File: src/rtl/demux_pkg.sv
// Shared definitions for the buffered 1-to-4 demultiplexer and its channel slots.
package demux_pkg;

  localparam int unsigned DEMUX_NPORTS = 4;
  localparam int unsigned DEMUX_SEL_W  = 2;
  localparam int unsigned DEMUX_CNT_W  = 16;

  typedef enum logic {
    CH_EMPTY = 1'b0,
    CH_FULL  = 1'b1
  } ch_state_e;

endpackage

File: src/rtl/demux_slot.sv
// One output channel of demux4_buffered: a single-entry holding register with
// a valid/ready handshake toward its consumer.
module demux_slot
  import demux_pkg::*;
#(
  parameter int unsigned WIDTH = 32
) (
  input  logic             clk,
  input  logic             rst,
  input  logic             wr_en,
  input  logic [WIDTH-1:0] wr_data,
  input  logic             out_ready,
  output logic             out_valid,
  output logic [WIDTH-1:0] out_data
);

  ch_state_e        state_q, state_d;
  logic [WIDTH-1:0] data_q, data_d;

  // A write wins over a drain, so a word accepted while the old one leaves replaces it.
  always_comb begin
    state_d = state_q;
    data_d  = data_q;
    if (wr_en) begin
      state_d = CH_FULL;
      data_d  = wr_data;
    end else if ((state_q == CH_FULL) && out_ready) begin
      state_d = CH_EMPTY;
    end
  end

  always_ff @(posedge clk or posedge rst) begin
    if (rst) begin
      state_q <= CH_EMPTY;
      data_q  <= '0;
    end else begin
      state_q <= state_d;
      data_q  <= data_d;
    end
  end

  assign out_valid = (state_q == CH_FULL);
  assign out_data  = data_q;

endmodule

File: src/rtl/demux4_buffered.sv
// Registered 1-to-4 word demultiplexer with a one-entry buffer per channel.
// Optional per-channel transfer counters are built when DEMUX4_XFER_CNT_EN is defined.
module demux4_buffered
  import demux_pkg::*;
#(
  parameter int unsigned WIDTH = 32
) (
  input  logic                                clk,
  input  logic                                rst,
  input  logic [WIDTH-1:0]                    in_data,
  input  logic [DEMUX_SEL_W-1:0]              in_sel,
  input  logic                                in_valid,
  output logic                                in_ready,
  output logic [DEMUX_NPORTS*WIDTH-1:0]       out_data,
  output logic [DEMUX_NPORTS-1:0]             out_valid,
  input  logic [DEMUX_NPORTS-1:0]             out_ready,
  output logic [DEMUX_NPORTS*DEMUX_CNT_W-1:0] xfer_cnt
);

  logic [DEMUX_NPORTS-1:0] wr_en;
  logic                    accept;

  // Only the addressed channel gates acceptance, so a stalled consumer blocks nobody else.
  always_comb begin
    in_ready      = !out_valid[in_sel] || out_ready[in_sel];
    accept        = in_valid && in_ready;
    wr_en         = '0;
    wr_en[in_sel] = accept;
  end

  for (genvar k = 0; k < DEMUX_NPORTS; k++) begin : g_slot
    demux_slot #(
      .WIDTH(WIDTH)
    ) u_slot (
      .clk      (clk),
      .rst      (rst),
      .wr_en    (wr_en[k]),
      .wr_data  (in_data),
      .out_ready(out_ready[k]),
      .out_valid(out_valid[k]),
      .out_data (out_data[k*WIDTH +: WIDTH])
    );
  end

`ifdef DEMUX4_XFER_CNT_EN
  logic [DEMUX_CNT_W-1:0] cnt_q [DEMUX_NPORTS];
  logic [DEMUX_CNT_W-1:0] cnt_d [DEMUX_NPORTS];

  always_comb begin
    xfer_cnt = '0;
    for (int unsigned k = 0; k < DEMUX_NPORTS; k++) begin
      cnt_d[k] = cnt_q[k];
      if (out_valid[k] && out_ready[k]) begin
        cnt_d[k] = cnt_q[k] + DEMUX_CNT_W'(1);
      end
      xfer_cnt[k*DEMUX_CNT_W +: DEMUX_CNT_W] = cnt_q[k];
    end
  end

  always_ff @(posedge clk or posedge rst) begin
    if (rst) begin
      for (int unsigned k = 0; k < DEMUX_NPORTS; k++) begin
        cnt_q[k] <= '0;
      end
    end else begin
      for (int unsigned k = 0; k < DEMUX_NPORTS; k++) begin
        cnt_q[k] <= cnt_d[k];
      end
    end
  end
`else
  assign xfer_cnt = '0;
`endif

endmodule
File: config.mk
export PLATFORM = asap7
export DESIGN_NAME = demux4_buffered
export DESIGN_NICKNAME = d
export VERILOG_FILES = /design/src/rtl/demux_pkg.sv /design/src/rtl/demux_slot.sv /design/src/rtl/demux4_buffered.sv
export SDC_FILE = /design/constraint.sdc
export NUM_CORES = 1
export LEC_CHECK = 0
export BUFFER_PORTS_ARGS = -buffer_cell BUFx2_ASAP7_75t_R
export CORE_AREA = 1 1 19.2 19.4
export CORNER = WC
export CTS_CLUSTER_DIAMETER = 20
export DETAILED_ROUTE_END_ITERATION = 7
export DIE_AREA = 0 0 20.2 20.4
export HOLD_SLACK_MARGIN = 10.0
export PLACE_DENSITY_LB_ADDON = 0.3
export SETUP_SLACK_MARGIN = 30.0
export SLEW_MARGIN = 40
export SYNTH_ARGS = -nofsm -noshare
export SYNTH_HDL_FRONTEND = slang
export SYNTH_HIERARCHICAL = 1
export SYNTH_MINIMUM_KEEP_SIZE = 0
export SYNTH_SLANG_ARGS = --single-unit
File: constraint.sdc
# times in ps, capacitances in fF
create_clock -name clk -period 1085 [get_ports clk]
set_input_delay 217 -clock clk [delete_from_list [all_inputs] [get_ports clk]]
set_output_delay 217 -clock clk [all_outputs]
set_load 1 [all_outputs]
==> results of run 1 <==
-- cells by family after synthesis --
kind of cell / share of synthesized area, %
AOI/OAI and AO/OA: 15.11
buffers and inverters: 17.02
DFF: 54.58
other: 0.2385
and+or+nand+nor: 13.06
-- power by group through the flow --
stage / sequential, W / combinational, W / clock [W]
2_1_floorplan: 0.000146 / 0.0000594 / 0
3_3_place_gp: 0.000148 / 0.0000854 / 0
3_5_place_dp: 0.000148 / 0.0000862 / 0
4_1_cts: 0.000146 / 0.0000864 / 0.000119
5_1_grt: 0.000147 / 0.0000923 / 0.000123
6_report: 0.000145 / 0.0000860 / 0.000117
-- metrics by stage --
step / instances / area [sq um] / hold slack (ps) / power, W
floorplan: 837 / 100.0 / 79.48 / 0.0002049
global placement: 1058 / 108.0 / 83.34 / 0.0002330
detailed placement: 1060 / 108.3 / 83.45 / 0.0002339
CTS: 1091 / 113.5 / 83.83 / 0.0003513
global route: 1099 / 115.0 / 87.50 / 0.0003624
finish: 1099 / 115.0 / 82.79 / 0.0003486
-- layer usage --
layer	global-route usage [%]	vias to the layer above	part of all wire (%)
M1	-	2269	-
M3	11.19	353	44
M7	0	-	0
M6	0	0	0
M4	2.783	130	8.8
M2	13.88	3315	42
M5	2.334	0	5.6
-- final timing paths --
| path | slack (ps) | end | startpoint |
|---|---|---|---|
| worst max-delay path | 432 | in_ready | g_slot[2].u_slot/out_valid$_DFFE_PP0P_ |
| worst min-delay path | 83 | g_slot[2].u_slot/out_valid$_DFFE_PP0P_ | g_slot[2].u_slot/out_valid$_DFFE_PP0P_ |
| worst max register to register | 567 | g_slot[2].u_slot/out_data[29]$_DFFE_PP0P_ | g_slot[2].u_slot/out_valid$_DFFE_PP0P_ |
| worst min register to register | 83 | g_slot[2].u_slot/out_valid$_DFFE_PP0P_ | g_slot[2].u_slot/out_valid$_DFFE_PP0P_ |
| max in group asynchronous | 780 | g_slot[3].u_slot/out_data[28]$_DFFE_PP0P_ | rst |
| min in group asynchronous | 129 | g_slot[0].u_slot/out_valid$_DFFE_PP0P_ | rst |
-- final cells by class --
| type | instances | area share [%] |
|---|---|---|
| multi-input cells | 271 | 22.46 |
| clock inverters | 5 | 0.3678 |
| flip-flops and latches | 132 | 43.53 |
| repair buffers | 189 | 12.90 |
| well taps | 134 | 3.399 |
| clock buffers | 26 | 4.160 |
| tie cells | 196 | 7.457 |
| inverters | 146 | 5.732 |
-- sequential cells by signal, summed over array words and instances, names as in the netlist --
signal / flops
g_slot.u_slot/out_data: 128
g_slot.u_slot/out_valid: 4
-- layout by cell type (no fill, tap or decap) --
cell type    count
INVx4            2
INVx2            2
BUFx6f           6
BUFx12           2
BUFx3            2
INVx5            1
BUFx8            1
OA211x2          1
TIELOx1         64
BUFx2          180
OAI21x1          4
INVx3            8
OR3x1            2
NAND2x1        130
AND4x1           3
TIEHIx1        132
BUFx4            1
AND4x2           1
AO21x2           1
BUFx10          23
DFFASRHQNx1    132
INVx1          138
OA21x2         129
==> results.cfg, run 1 <==
[cells_and_area]
final_util_pct = 35.03
multi_input_area_sq_um = 25.82
antennaDiodeCount = 0
seq_area_sq_um = 50.04
syn_to_final_growth_pct = 25.40
final_nets = 994
fill_cells = 1695
drive_above_1_share_pct = 37.31

[floorplan]
rows = 67
die_w_um = 20.20
start_util_pct = 27.93
core-area_sq_um = 328.2
dieArea_sq_um = 412.1
dieHeight_um = 20.40
num_io_pins = 238

[setup_path]
path_buf_inv = 3
critical_path_class = reg2out
crit_required_ps = 868
worstPathArrival_ps = 436
cp.depth = 6
ff2ff_path_depth = 11
cp_slowest_cell = DFFASRHQNx1
crit_chain = INVx1, INVx1, OR3x1, OA211x2, AO21x2, BUFx2
cpMostUsedCell = INVx1
start_kind = register
critPathMaxStageDelay_ps = 100
endpoint_kind = output pin
critPathMaxFanout = 2
cp_top_family = flip-flops

[global_route]
grt_pass1_wl_um = 3164
grt_pass1_vias = 5905
grt_max_degree = 40
grt_usage_pct = 6.106
gr-total-overflow = 0

[drt]
vias_per_cell = 5.520
drc = 0
drtAntennaViolNets = 0
route.m3.wl_um = 895
detail_route.first_pass.iterations = 3
first_iter_violations = 74
m2Wirelength_um = 864
wl_per_cell_um = 1.872
drt-total-wl_um = 2057
dr_total_vias = 6067
route.m4.wl_um = 182

[placement]
gp_congestion = 0.5258
dp_hpwl_um = 1542
portBuffers = 173
place_ws_ps = 408.5

[yosys]
synth_area_leader_cell = DFFASRHQNx1
synth_area_leaders = DFFASRHQNx1 (55%), OA21x2 (14%), NAND2x1 (12%)
yosys_warnings = 36
synth_flop_cell = DFFASRHQNx1
netlist.area_leader.share_pct = 54.58
syn_area_sq_um = 91.68
synthTopCellsByCount = INVx1 (142), DFFASRHQNx1 (132), NAND2x1 (130)
async_flop_share_pct = 100.0
yosysMostFrequentCell = INVx1
syn_avg_cell_area_sq_um = 0.1419
ys_seq_area_share_pct = 54.58
synth_cell_types = 16
synthCells = 646
synth-seq-cells = 132

[cts]
ctsResizeCount = 0
cts.path.max_buffers = 2
postCtsSetupRepairBufs = 0
clock_latency_ps = 125
cts_tree = built
cts.clk_slew.worst_paths_ps = 23
clock-sinks = 132
postCtsHoldBufs = 0
cts_max_level = 4
clock-root-buffer = BUFx4
cts_buffers = 17

[timing]
max_freq_mhz = 1532
tightest_slew_ps = 175.6
drv_slew = 0
setup_violations = 0
slew_headroom_pct = 45.14
rsz0062_at_grt = false
fin_crit_ps = 652.5
fin_ws_ps = 432.5
finalHoldViolCount = 0
skew_ps = 9.157
setup_tns_ps = 0
fin_crit_sh_pct = 60.14

[hold_path]
min_path_cells = 1
hold_class = reg2reg

[pwr]
swShare_pct = 28.38
switching_power_w = 0.00009896
power_frac_seq_pct = 41.7
p_clk_share_pct = 33.6
peakVddDrop_mv = 0.9905
p_leak_nw = 1003
pwr-share-comb_pct = 24.7
intPower_w = 0.0002487
powerDensity_nw_per_um2 = 3033

[run]
cap_violations = 0

[run_status]
status = complete, no violations
Note: power is estimated with default switching activity, not from simulation.
==> run 2, diff against run 1 <==
--- a/config.mk
+++ b/config.mk
@@ -5,12 +5,13 @@
 export SDC_FILE = /design/constraint.sdc
 export NUM_CORES = 1
 export LEC_CHECK = 0
+export ABC_AREA = 1
 export BUFFER_PORTS_ARGS = -buffer_cell BUFx2_ASAP7_75t_R
-export CORE_AREA = 1 1 19.2 19.4
+export CORE_AREA = 1 1 19.7 19.9
 export CORNER = WC
 export CTS_CLUSTER_DIAMETER = 20
 export DETAILED_ROUTE_END_ITERATION = 7
-export DIE_AREA = 0 0 20.2 20.4
+export DIE_AREA = 0 0 20.7 20.9
 export HOLD_SLACK_MARGIN = 10.0
 export PLACE_DENSITY_LB_ADDON = 0.3
 export SETUP_SLACK_MARGIN = 30.0
==> constraint.sdc (replaced) <==
# times in ps, capacitances in fF
create_clock -name clk -period 610 [get_ports clk]
set_input_delay 122 -clock clk [delete_from_list [all_inputs] [get_ports clk]]
set_output_delay 122 -clock clk [all_outputs]
set_load 1 [all_outputs]
==> run 2 against run 1 <==
Sequential share of layout area decreased by 1.6 points. Power rose by 75%. Global-route usage decreased by 0.095 points. Combinational power rose by 73%. Register-to-register slack got worse by 450 ps.
==> results.cfg, run 2 <==
[drt]
dr_total_vias = 6314
wl_per_cell_um = 1.884
route.m4.wl_um = 193
drtAntennaViolNets = 0
first_iter_violations = 97
m2Wirelength_um = 855
detail_route.first_pass.iterations = 4
route.m3.wl_um = 952
vias_per_cell = 5.612
drc = 0
drt-total-wl_um = 2119

[global_route]
grt_pass1_vias = 6033
grt_max_degree = 41
grt_usage_pct = 6.010
grt_pass1_wl_um = 3225
gr-total-overflow = 0

[timing]
fin_crit_ps = 536.9
drv_slew = 0
setup_tns_ps = 0
finalHoldViolCount = 0
slew_headroom_pct = 46.50
max_freq_mhz = 1863
setup_violations = 0
hold_slack_ps = 31.13
tightest_slew_ps = 171.2
fin_crit_sh_pct = 88.01
skew_ps = 8.155
fin_ws_ps = 73.15
rsz0062_at_grt = false

[yosys]
synthTopCellsByCount = INVx1 (142), NAND2x1 (136), OAI21x1 (135)
synth-seq-cells = 132
synth_flop_cell = DFFASRHQNx1
yosys_warnings = 36
syn_area_sq_um = 96.10
synth_cell_types = 17
synth_area_leader_cell = DFFASRHQNx1
async_flop_share_pct = 100.0
netlist.area_leader.share_pct = 52.07
yosysMostFrequentCell = INVx1
ys_seq_area_share_pct = 52.07
synth_area_leaders = DFFASRHQNx1 (52%), OAI21x1 (16%), NAND2x1 (12%)
synthCells = 659
syn_avg_cell_area_sq_um = 0.1458

[pwr]
p_leak_nw = 1074
powerDensity_nw_per_um2 = 5106
peakVddDrop_mv = 1.790

[setup_path]
endpoint_kind = output pin
start_kind = register
critPathMaxStageDelay_ps = 101
critical_path_class = reg2out
path_buf_inv = 2
cp_slowest_cell = DFFASRHQNx1
worstPathArrival_ps = 415
cp.depth = 6
critPathMaxFanout = 2
crit_chain = INVx1, NAND2x2, AOI21x1, NOR2x1, OR2x4, BUFx2
cp_top_family = flip-flops
crit_required_ps = 488
ff2ff_path_depth = 11
rrSetupSlack_ps = 116

[floorplan]
dieHeight_um = 20.90
start_util_pct = 27.69
dieArea_sq_um = 432.6
num_io_pins = 238
rows = 69
core-area_sq_um = 347.1
die_w_um = 20.70

[cells_and_area]
syn_to_final_growth_pct = 24.06
antennaDiodeCount = 0
final_nets = 1015
final_common_cell = BUFx2
drive_above_1_share_pct = 24.42
finalInstanceArea_sq_um = 119.2
final_cells = 1125
mostFrequentLayoutCells = BUFx2 (181), INVx1 (138), NAND2x1 (136)
largest_register_ffs = 128

[cts]
cts_max_level = 4
cts.path.max_buffers = 2
clock_latency_ps = 126
cts.clk_slew.worst_paths_ps = 24
postCtsHoldBufs = 4
postCtsSetupRepairBufs = 0
ctsResizeCount = 0
clock-sinks = 132
cts_buffers = 17
clock-root-buffer = BUFx4
cts_tree = built

[placement]
place_ws_ps = 66.04
dp_cells = 1084
dp_hpwl_um = 1635
dpl-instance-area_sq_um = 112.9
portBuffers = 173
gp_congestion = 0.5260

[run]
cap_violations = 0

[run_status]
status = complete, no violations

[hold_path]
min_path_cells = 3
hold_class = in2reg
-- run 2: final cells by class --
class / count / area [sq um]
repair buffers: 199 / 15.97
well taps: 138 / 4.024
tie cells: 196 / 8.573
multi-input cells: 284 / 29.04
clock buffers: 21 / 4.068
clock inverters: 11 / 0.9185
fillers: 1735 / 227.9
inverters: 144 / 6.590
flip-flops and latches: 132 / 50.04
-- run 2: power breakdown --
part | internal (W) | total (W) | switching (W)
Sequential | 0.000227 | 0.000259 | 0.0000311
Combinational | 0.0000725 | 0.000149 | 0.0000763
Clock | 0.000114 | 0.000201 | 0.0000864
Total | 0.000414 | 0.000609 | 0.000194
-- run 2: kinds of logic (layout without fill, tap and decap cells) --
| logic type | after synthesis | count (layout) | share of synthesized area (%) |
|---|---|---|---|
| buffers and inverters | 238 | 375 | 17.48 |
| and+or+nand+nor | 147 | 147 | 13.59 |
| AOI/OAI and AO/OA | 137 | 137 | 16.63 |
| DFF | 132 | 132 | 52.07 |
| other | 5 | 196 | 0.2276 |
-- run 2: per-stage QoR --
stage,total power (W),util [%]
detailed placement,0.0004128,32.54
CTS,0.0006152,34.06
global placement,0.0004104,32.36
floorplan,0.0003506,-
finish,0.0006088,34.35
global route,0.0006342,34.35
-- run 2: worst paths after layout --
kind / from / endpoint
max in group asynchronous: rst / g_slot[1].u_slot/out_data[26]$_DFFE_PP0P_
min in group asynchronous: rst / g_slot[2].u_slot/out_data[29]$_DFFE_PP0P_
worst min register to register: g_slot[1].u_slot/out_data[27]$_DFFE_PP0P_ / g_slot[1].u_slot/out_data[27]$_DFFE_PP0P_
worst max-delay path: g_slot[0].u_slot/out_valid$_DFFE_PP0P_ / in_ready
worst max register to register: g_slot[0].u_slot/out_valid$_DFFE_PP0P_ / g_slot[0].u_slot/out_data[9]$_DFFE_PP0P_
worst min-delay path: out_ready[1] / g_slot[1].u_slot/out_valid$_DFFE_PP0P_
-- run 2: per-layer routing --
metal,GRT usage (%),up-vias
M1,-,2316
M2,13.25,3484
M3,11.11,382
M4,2.842,130
M5,2.500,2
M6,0,0
M7,0,-
-- run 2: worst min-delay path, delay by kind of cell --
kind	cells	cell delay (ps)
AO/OA/AOI/OAI	1	13
buffers and inverters	2	45
==> run 3, diff against run 2 <==
--- a/config.mk
+++ b/config.mk
@@ -7,11 +7,11 @@
 export LEC_CHECK = 0
 export ABC_AREA = 1
 export BUFFER_PORTS_ARGS = -buffer_cell BUFx2_ASAP7_75t_R
-export CORE_AREA = 1 1 19.7 19.9
+export CORE_AREA = 1.2 1.2 19.9 20.1
 export CORNER = WC
 export CTS_CLUSTER_DIAMETER = 20
 export DETAILED_ROUTE_END_ITERATION = 7
-export DIE_AREA = 0 0 20.7 20.9
+export DIE_AREA = 0 0 21.1 21.3
 export HOLD_SLACK_MARGIN = 10.0
 export PLACE_DENSITY_LB_ADDON = 0.3
 export SETUP_SLACK_MARGIN = 30.0
==> run 3 against run 2 <==
Worst hold slack improved by 0.22 ps. Routed wire length grew 5.8%. Combinational power about the same. Worst setup slack better by 5.2 ps. Sequential power is essentially flat. Critical path type unchanged. Largest power group unchanged.
==> results.cfg, run 3 (same netlist as run 2, synthesis figures left out) <==
[run_status]
status = complete, no violations

[cells_and_area]
final_nets = 1012
finalInstanceArea_sq_um = 119.0
mostFrequentLayoutCells = BUFx2 (184), INVx1 (138), NAND2x1 (136)
final_cells = 1122
drive_above_1_share_pct = 24.19
seq_area_sq_um = 50.04
largest_register_ffs = 128
antennaDiodeCount = 0
final_common_cell = BUFx2
fill_cells = 1774
syn_to_final_growth_pct = 23.84
multi_input_area_sq_um = 29.04

[pwr]
switching_power_w = 0.0001888
pwr-share-comb_pct = 23.7
peakVddDrop_mv = 1.421
p_clk_share_pct = 35.2
swShare_pct = 30.04
powerDensity_nw_per_um2 = 5281
power_frac_seq_pct = 41.1
intPower_w = 0.0004386
p_leak_nw = 1065

[setup_path]
critical_path_class = reg2out
r2r-start = g_slot[0].u_slot/out_valid$_DFFE_PP0P_
rrSetupSlack_ps = 145
critPathMaxFanout = 2
ff2ff_path_depth = 9
endpoint_kind = output pin
crit_required_ps = 488
worstPathArrival_ps = 410
worstReg2RegEnd = g_slot[3].u_slot/out_data[10]$_DFFE_PP0P_
start_kind = register

[placement]
dpl-instance-area_sq_um = 112.6
dp_cells = 1083
gp_congestion = 0.5300
portBuffers = 173
dp_hpwl_um = 1727

[floorplan]
start_util_pct = 27.69
dieArea_sq_um = 449.4
die_w_um = 21.10
core-area_sq_um = 347.1
num_io_pins = 238
dieHeight_um = 21.30
rows = 69

[drt]
vias_per_cell = 5.638
drt-total-wl_um = 2241
dr_total_vias = 6326
drc = 0
detail_route.first_pass.iterations = 3
wl_per_cell_um = 1.997
first_iter_violations = 106
drtAntennaViolNets = 0

[run]
cap_violations = 0

[timing]
rsz0062_at_grt = false
fin_crit_sh_pct = 87.15
finalHoldViolCount = 0
setup_tns_ps = 0
max_freq_mhz = 1881
slew_headroom_pct = 46.60
tightest_slew_ps = 170.9
skew_ps = 8.468
fin_crit_ps = 531.6
setup_violations = 0
drv_slew = 0

[hold_path]
min_path_cells = 3
worstHoldStart = in_data[26]
hold_class = in2reg
whs_endpoint = g_slot[0].u_slot/out_data[26]$_DFFE_PP0P_

[cts]
cts_max_level = 4
cts_buffers = 17
ctsResizeCount = 0
postCtsSetupRepairBufs = 0
clock-root-buffer = BUFx4
clock-sinks = 132
cts.path.max_buffers = 2
cts_tree = built
cts.clk_slew.worst_paths_ps = 25
clock_latency_ps = 126

[global_route]
grt_pass1_wl_um = 3430
gr-total-overflow = 0
grt_usage_pct = 6.171
grt_max_degree = 40
grt_pass1_vias = 5963
-- run 3: final cells by class --
| class | count | share of cell area, % |
|---|---|---|
| Clock inverter | 4 | 0.2695 |
| Inverter | 144 | 5.550 |
| Sequential cell | 132 | 42.05 |
| Tap cell | 138 | 3.382 |
| Multi-Input combinational cell | 284 | 24.41 |
| Clock buffer | 28 | 4.423 |
| Tie cell | 196 | 7.204 |
| Timing Repair Buffer | 196 | 12.72 |
-- run 3: how the worst max path moves through the flow --
stage                                                       from  cells after the start                                  endpoint  slack (ps)
after global placement                                 in_sel[0]                     10    g_slot[1].u_slot/out_valid$_DFFE_PP0P_          81
after CTS                 g_slot[0].u_slot/out_valid$_DFFE_PP0P_                      6                                  in_ready          66
after detailed placement                               in_sel[0]                     10  g_slot[1].u_slot/out_data[4]$_DFFE_PP0P_          79
final                     g_slot[0].u_slot/out_valid$_DFFE_PP0P_                      6                                  in_ready          78
after floorplan                                        in_sel[0]                     10  g_slot[0].u_slot/out_data[0]$_DFFE_PP0P_         179
after global routing      g_slot[1].u_slot/out_valid$_DFFE_PP0P_                      6                                  in_ready          51
-- run 3: through the flow --
step | total power [W] | hold slack (ps) | setup slack (ps) | util, %
after floorplan | 0.0003506 | 79.02 | 179.3 | -
after global placement | 0.0004119 | 81.59 | 81.25 | 32.43
after detailed placement | 0.0004133 | 82.17 | 79.44 | 32.45
after CTS | 0.0006361 | 25.52 | 65.92 | 34.14
after global routing | 0.0006562 | 21.46 | 51.10 | 34.29
final | 0.0006284 | 31.35 | 78.39 | 34.29
-- run 3: power by group through the flow --
stage	clock (W)	combinational, W	sequential (W)
after floorplan	0	0.0000936	0.000257
after global placement	0	0.000150	0.000262
after detailed placement	0	0.000151	0.000262
after CTS	0.000225	0.000152	0.000259
after global routing	0.000233	0.000161	0.000262
final	0.000221	0.000149	0.000258
-- run 3: timing repair --
action,in CTS,in global routing
setup endpoints to repair,0,0
hold buffers,4,1
endpoints found under the hold margin,4,4
-- run 3: layer usage --
metal | global-route usage (%) | routed length, um | up-vias
M1 | - | - | 2310
M2 | 13.26 | 893 | 3517
M3 | 11.52 | 1019 | 373
M4 | 3.138 | 209 | 126
M5 | 2.563 | 118 | 0
M6 | 0 | 0 | 0
M7 | 0 | 0 | -
-- run 3: worst max-delay path, stage by stage, from the launching register on --
cell and delay, ps:
DFFASRHQNx1 99, INVx1 38, NAND2x2 18, AOI21x1 19, NOR2x1 28, OR2x4 52, BUFx2 32
